## src/rtl/tmr8_pkg.sv

```systemverilog
// tmr8_pkg: register addresses and TCR/TSR bit positions
// shared by the 8-bit APB timer and its prescaler.
package tmr8_pkg;

  localparam logic [1:0] A_TDR  = 2'd0;
  localparam logic [1:0] A_TCR  = 2'd1;
  localparam logic [1:0] A_TSR  = 2'd2;
  localparam logic [1:0] A_TCNT = 2'd3;

  localparam int TCR_LOAD = 7;
  localparam int TCR_DW   = 5;
  localparam int TCR_EN   = 4;
  localparam int TCR_CS1  = 1;
  localparam int TCR_CS0  = 0;

  localparam int TSR_OVF = 0;
  localparam int TSR_UDF = 1;

  // implemented TCR bits; the rest read back as 0
  localparam logic [7:0] TCR_MASK =
    (8'd1 << TCR_LOAD) | (8'd1 << TCR_DW) |
    (8'd1 << TCR_EN) | (8'd1 << TCR_CS1) |
    (8'd1 << TCR_CS0);

endpackage

```

## src/rtl/tmr8_prescaler.sv

```systemverilog
// tmr8_prescaler: free-running 4-bit divider, cleared while disabled.
// Ports: clk, rst_n, en, clk_sel[1:0] -> tick (1 pclk every 2^(clk_sel+1)).
module tmr8_prescaler (
  input  logic       clk,
  input  logic       rst_n,
  input  logic       en,
  input  logic [1:0] clk_sel,
  output logic       tick
);

  logic [3:0] cnt;
  logic [3:0] mask;

  always_comb begin
    mask = 4'h1;
    unique case (clk_sel)
      2'd0: mask = 4'h1;
      2'd1: mask = 4'h3;
      2'd2: mask = 4'h7;
      2'd3: mask = 4'hF;
    endcase
  end

  // low clk_sel+1 bits all ones marks the last cycle of a period
  assign tick = en & ((cnt & mask) == mask);

  always_ff @(posedge clk or negedge rst_n) begin
    if (!rst_n) begin
      cnt <= 4'h0;
    end else if (en) begin
      cnt <= cnt + 4'h1;
    end else begin
      cnt <= 4'h0;
    end
  end

endmodule

```

## src/rtl/tmr8_apb.sv

```systemverilog
// tmr8_apb: 8-bit up/down timer with APB register file
// (TDR, TCR, TSR, TCNT). Ports: APB slave (pclk, presetn, psel,
// penable, pwrite, paddr, pwdata, prdata, pready, pslverr) and
// tmr_ovf / tmr_udf status copies. Define TMR_WAIT_STATE_EN for
// one wait state per transfer.
module tmr8_apb
  import tmr8_pkg::*;
#(
  parameter int ADDR_W = 8
) (
  input  logic              pclk,
  input  logic              presetn,
  input  logic              psel,
  input  logic              penable,
  input  logic              pwrite,
  input  logic [ADDR_W-1:0] paddr,
  input  logic [7:0]        pwdata,
  output logic [7:0]        prdata,
  output logic              pready,
  output logic              pslverr,
  output logic              tmr_ovf,
  output logic              tmr_udf
);

  logic [7:0] tdr;
  logic [7:0] tcr;
  logic [1:0] tsr;
  logic [7:0] tcnt;
  logic [1:0] tsr_next;

  logic       access;
  logic       done;
  logic       addr_ok;
  logic       wr;
  logic       rd;
  logic [1:0] reg_sel;

  logic       tick;
  logic       load;
  logic       dw;
  logic       cnt_tick;
  logic       ovf_set;
  logic       udf_set;

  assign access  = psel & penable;
  assign done    = access & pready;
  assign addr_ok = (paddr >> 2) == '0;
  assign reg_sel = paddr[1:0];
  assign wr      = done & pwrite & addr_ok;
  assign rd      = done & ~pwrite & addr_ok;
  assign pslverr = done & ~addr_ok;

`ifdef TMR_WAIT_STATE_EN
  logic ws;

  // first access cycle stalls, second completes
  always_ff @(posedge pclk or negedge presetn) begin
    if (!presetn) begin
      ws <= 1'b0;
    end else begin
      ws <= access & ~ws;
    end
  end

  assign pready = ws;
`else
  assign pready = 1'b1;
`endif

  always_comb begin
    prdata = 8'h00;
    if (rd) begin
      unique case (reg_sel)
        A_TDR:  prdata = tdr;
        A_TCR:  prdata = tcr;
        A_TSR:  prdata = {6'b0, tsr};
        A_TCNT: prdata = tcnt;
      endcase
    end
  end

  tmr8_prescaler u_presc (
    .clk     (pclk),
    .rst_n   (presetn),
    .en      (tcr[TCR_EN]),
    .clk_sel (tcr[TCR_CS1:TCR_CS0]),
    .tick    (tick)
  );

  assign load     = tcr[TCR_LOAD];
  assign dw       = tcr[TCR_DW];
  assign cnt_tick = tick & ~load;
  assign ovf_set  = cnt_tick & ~dw & (tcnt == 8'hFF);
  assign udf_set  = cnt_tick & dw & (tcnt == 8'h00);

  // hardware set is ORed after the software clear so it wins
  always_comb begin
    tsr_next = tsr;
    if (wr && reg_sel == A_TSR) begin
      tsr_next = tsr & pwdata[1:0];
    end
    tsr_next[TSR_OVF] = tsr_next[TSR_OVF] | ovf_set;
    tsr_next[TSR_UDF] = tsr_next[TSR_UDF] | udf_set;
  end

  always_ff @(posedge pclk or negedge presetn) begin
    if (!presetn) begin
      tdr  <= 8'h00;
      tcr  <= 8'h00;
      tsr  <= 2'b00;
      tcnt <= 8'h00;
    end else begin
      if (wr && reg_sel == A_TDR) begin
        tdr <= pwdata;
      end
      if (wr && reg_sel == A_TCR) begin
        tcr <= pwdata & TCR_MASK;
      end
      tsr <= tsr_next;
      if (load) begin
        tcnt <= tdr;
      end else if (cnt_tick) begin
        tcnt <= dw ? tcnt - 8'd1 : tcnt + 8'd1;
      end
    end
  end

  assign tmr_ovf = tsr[TSR_OVF];
  assign tmr_udf = tsr[TSR_UDF];

endmodule
```

## config.mk

```make
export PLATFORM = ihp-sg13g2
export DESIGN_NAME = tmr8_apb
export DESIGN_NICKNAME = d
export VERILOG_FILES = /design/src/rtl/tmr8_pkg.sv /design/src/rtl/tmr8_prescaler.sv /design/src/rtl/tmr8_apb.sv
export SDC_FILE = /design/constraint.sdc
export NUM_CORES = 1
export LEC_CHECK = 0
export ABC_AREA = 1
export ABC_CLOCK_PERIOD_IN_PS = 1100
export BUFFER_PORTS_ARGS = -buffer_cell sg13g2_buf_2
export CORE_MARGIN = 20
export CORE_UTILIZATION = 48
export CTS_CLUSTER_DIAMETER = 40
export CTS_CLUSTER_SIZE = 5
export DETAILED_ROUTE_END_ITERATION = 8
export GPL_TIMING_DRIVEN = 0
export PLACE_DENSITY_LB_ADDON = 0.3
export SLEW_MARGIN = 20
export SYNTH_ARGS = -nofsm -noshare
export SYNTH_HDL_FRONTEND = slang
export SYNTH_HIERARCHICAL = 1
export SYNTH_SLANG_ARGS = --single-unit
```

## constraint.sdc

```tcl
create_clock -name pclk -period 1.1 [get_ports pclk]
set_input_delay 0.275 -clock pclk [delete_from_list [all_inputs] [get_ports pclk]]
set_output_delay 0.275 -clock pclk [all_outputs]
set_load 0.01 [all_outputs]
```

==> flow_summary.ini <==
[routing]
metal3_length_um = 2961
drc = 0
wl_per_cell_um = 23.80
wl_metal2_um = 3497
metal4_length_um = 299
via_per_inst = 5.961
dr.pass1.iters = 4
antenna_left = 0
drt_iter0_drc = 102
vias = 1693
routed_wl_um = 6758

[critical_path]
r2r_slack_ns = -0.01
crit_type = in -> out
crit_arrival_ns = 1.04
slowest_delay_ns = 0.13
rr_worst_depth = 11
crit_end = prdata[5]
critPathMaxFanout = 7
cp_cell_sequence = buf_8 > nor2_2 > nand2_2 > nor3_2 > nor2b_2 > nand2b_1 > buf_4 > a21oi_1 > buf_2
cp-end-kind = primary output
cp_data_required_time_ns = 0.82
cpMaxStageDelayCell = nor2b_2
crit_path_start = paddr[2]
crit_path_start_kind = primary input
regToRegStartpoint = tcr[5]
reg2reg_to = tcnt[7]

[timing]
whs_ns = 0.2664
fin_ws_ns = -0.2128
fmax_mhz = 761.7
fanout_violations = 0
skew_ns = 0.006036
min_period_over_period_pct = 119.3
slew_headroom_pct = 91.14
final.setup.tns_ns = -1.602
slew_viol_final = 0
hold_viol = 0
rsz0062_at_grt = yes
finalSetupViolCount = 16
worstMarginPinSlew_ns = 0.2221
period_needed_ns = 1.313

[finish]
final_nets = 306
nFillCells = 324
diodes = 0
drive_gt1_share_pct = 30.63
syn_to_final_growth_pct = 26.29
seq_area_um2 = 1337
multi_input_comb_area_um2 = 1510

[grt]
grt_overflow = 0
first_global_vias = 1594
antenna_found_initial = 0
grt_pass1_wl_um = 10200
grt_max_degree = 9
grt_util_all_layers_pct = 6.540

[hold_path]
min_path_type = in -> reg

[cts]
clk_latency_ns = 0.20
path_clk_slew_ns = 0.05
htreeDepth = 2
cts_buffer_depth = 2
cts.sinks = 27
cts_tree = done
cts_root_buffer = buf_4
numCtsBuffers = 5

[yosys]
yosysMostFrequentCell = nand2_1
synth_commonest_cells = nand2_1 (43), dfrbpq_1 (27), inv_1 (21), o21ai_1 (21), a22oi_1 (16)
ys_top_cells_by_area = dfrbpq_1 (44%), nand2_1 (10%), o21ai_1 (6.3%)
synth.cell_area_um2 = 3030
synth_nets = 232
yosys_warnings = 4
avgSynthCellArea_um2 = 14.36
ys_seq_area_share_pct = 43.66
ys.flop_type = dfrbpq_1
netlist.area_leader.share_pct = 43.66
synth_cell_types = 28
post-synth-top-area-cell = dfrbpq_1
netlist_instances = 211
ys_ff_latch = 27

[power_and_ir_drop]
vdd_drop_max_uv = 3253
p_leak_nw = 155.7
p_per_area_nw_per_um2 = 477.8

[status]
outcome = finished, violations left
violations = setup timing

[floorplan]
die-area_um2 = 14270
die_x_um = 119.5
die_h_um = 119.5
fp.coreArea_um2 = 5988
rows = 20
initial_utilization_pct = 50.61
ios = 33
taps = 0

[placed_design]
dp_hpwl_um = 4860
numPortBuffers = 31
gp_congestion = 0.5511

[job]
cap_violations = 0
cells by family after synthesis:
family | Yosys count | share of synthesized area [%]
buffers and inverters | 29 | 8.624
other | 1 | 0.2396
multiplexers | 3 | 1.797
AO/OA/AOI/OAI | 48 | 15.31
flip-flops | 27 | 43.66
XOR/XNOR | 9 | 4.312
AND/OR/NAND/NOR | 94 | 26.05
stage by stage:
step | worst slack (ns) | std cells | util, % | instance area [um2] | total power, mW
after floorplan | -0.06926 | 211 | - | 3046 | 1.389
after CTS | -0.1893 | 268 | 60.48 | 3622 | 1.831
after global routing | -0.2540 | 284 | 63.91 | 3827 | 1.870
after global placement | -0.3240 | 242 | 55.58 | 3328 | 1.436
after detailed placement | -0.3406 | 251 | 56.67 | 3393 | 1.443
final | -0.2128 | 284 | 63.91 | 3827 | 1.828
power breakdown:
group | internal, mW | switching (mW)
Combinational | 0.0529 | 0.0563
Clock | 0.171 | 0.214
Sequential | 1.33 | 0.00711
Total | 1.55 | 0.278
how the worst min path moves through the flow:
stage	startpoint	endpoint	slack, ns	cells after the start
after global routing	pwdata[6]	tdr[6]	0.26	2
after floorplan	tdr[0]	tdr[0]	0.28	2
final	pwdata[4]	tcr[4]	0.27	3
after CTS	pwdata[4]	tcr[4]	0.26	3
after global placement	tdr[7]	tdr[7]	0.30	2
after detailed placement	tdr[5]	tdr[5]	0.30	2
final cells by class:
type	instances	area share, %
clock buffer	5	1.897
inverter	21	3.224
buffer	7	2.655
sequential	27	34.95
multi-input combinational	154	39.45
timing repair buffer	68	17.50
tie	1	0.1897
clock inverter	1	0.1422
critical path, delay by kind of cell:
family / cells / cell delay (ns)
compound gates: 1 / 0.08
buf+inv: 3 / 0.27
simple gates: 5 / 0.42
cells in the final DEF (no fill, tap or decap), types with 2 or more instances in the layout:
master and instances:
mux2_1 3, buf_4 8, buf_1 31, inv_1 19, dfrbpq_2 8, o21ai_1 21
buf_16 2, inv_2 2, nor2b_2 5, nand2_1 35, nor2_2 6, a22oi_1 16
dfrbpq_1 19, nand3b_1 2, nor2_1 10, a21oi_2 3, buf_2 35, xnor2_1 4
nand2_2 12, nand2b_1 2, xor2_1 5, buf_8 4, a21oi_1 8, nand3_1 15
state kept, by name (all words and copies together) (netlist names):
name,count
tsr,2
tdr,8
tcnt,8
u_presc/cnt,4
tcr,5
repair_timing:
action	in CTS	in global routing
hold buffers	0	0
endpoints found under the setup margin	21	28
resized for setup	19	20
pin swaps	7	9
setup buffers	12	16
metal layers:
metal   part of all wire, %  track usage, %  vias to the layer above
Metal4                  4.4          0.2713                        0
Metal3                   44           10.02                       61
Metal1                    -               -                      871
Metal2                   52           16.79                      761
Metal5                    0               0                        -
Power figures use the tool's default switching activity.
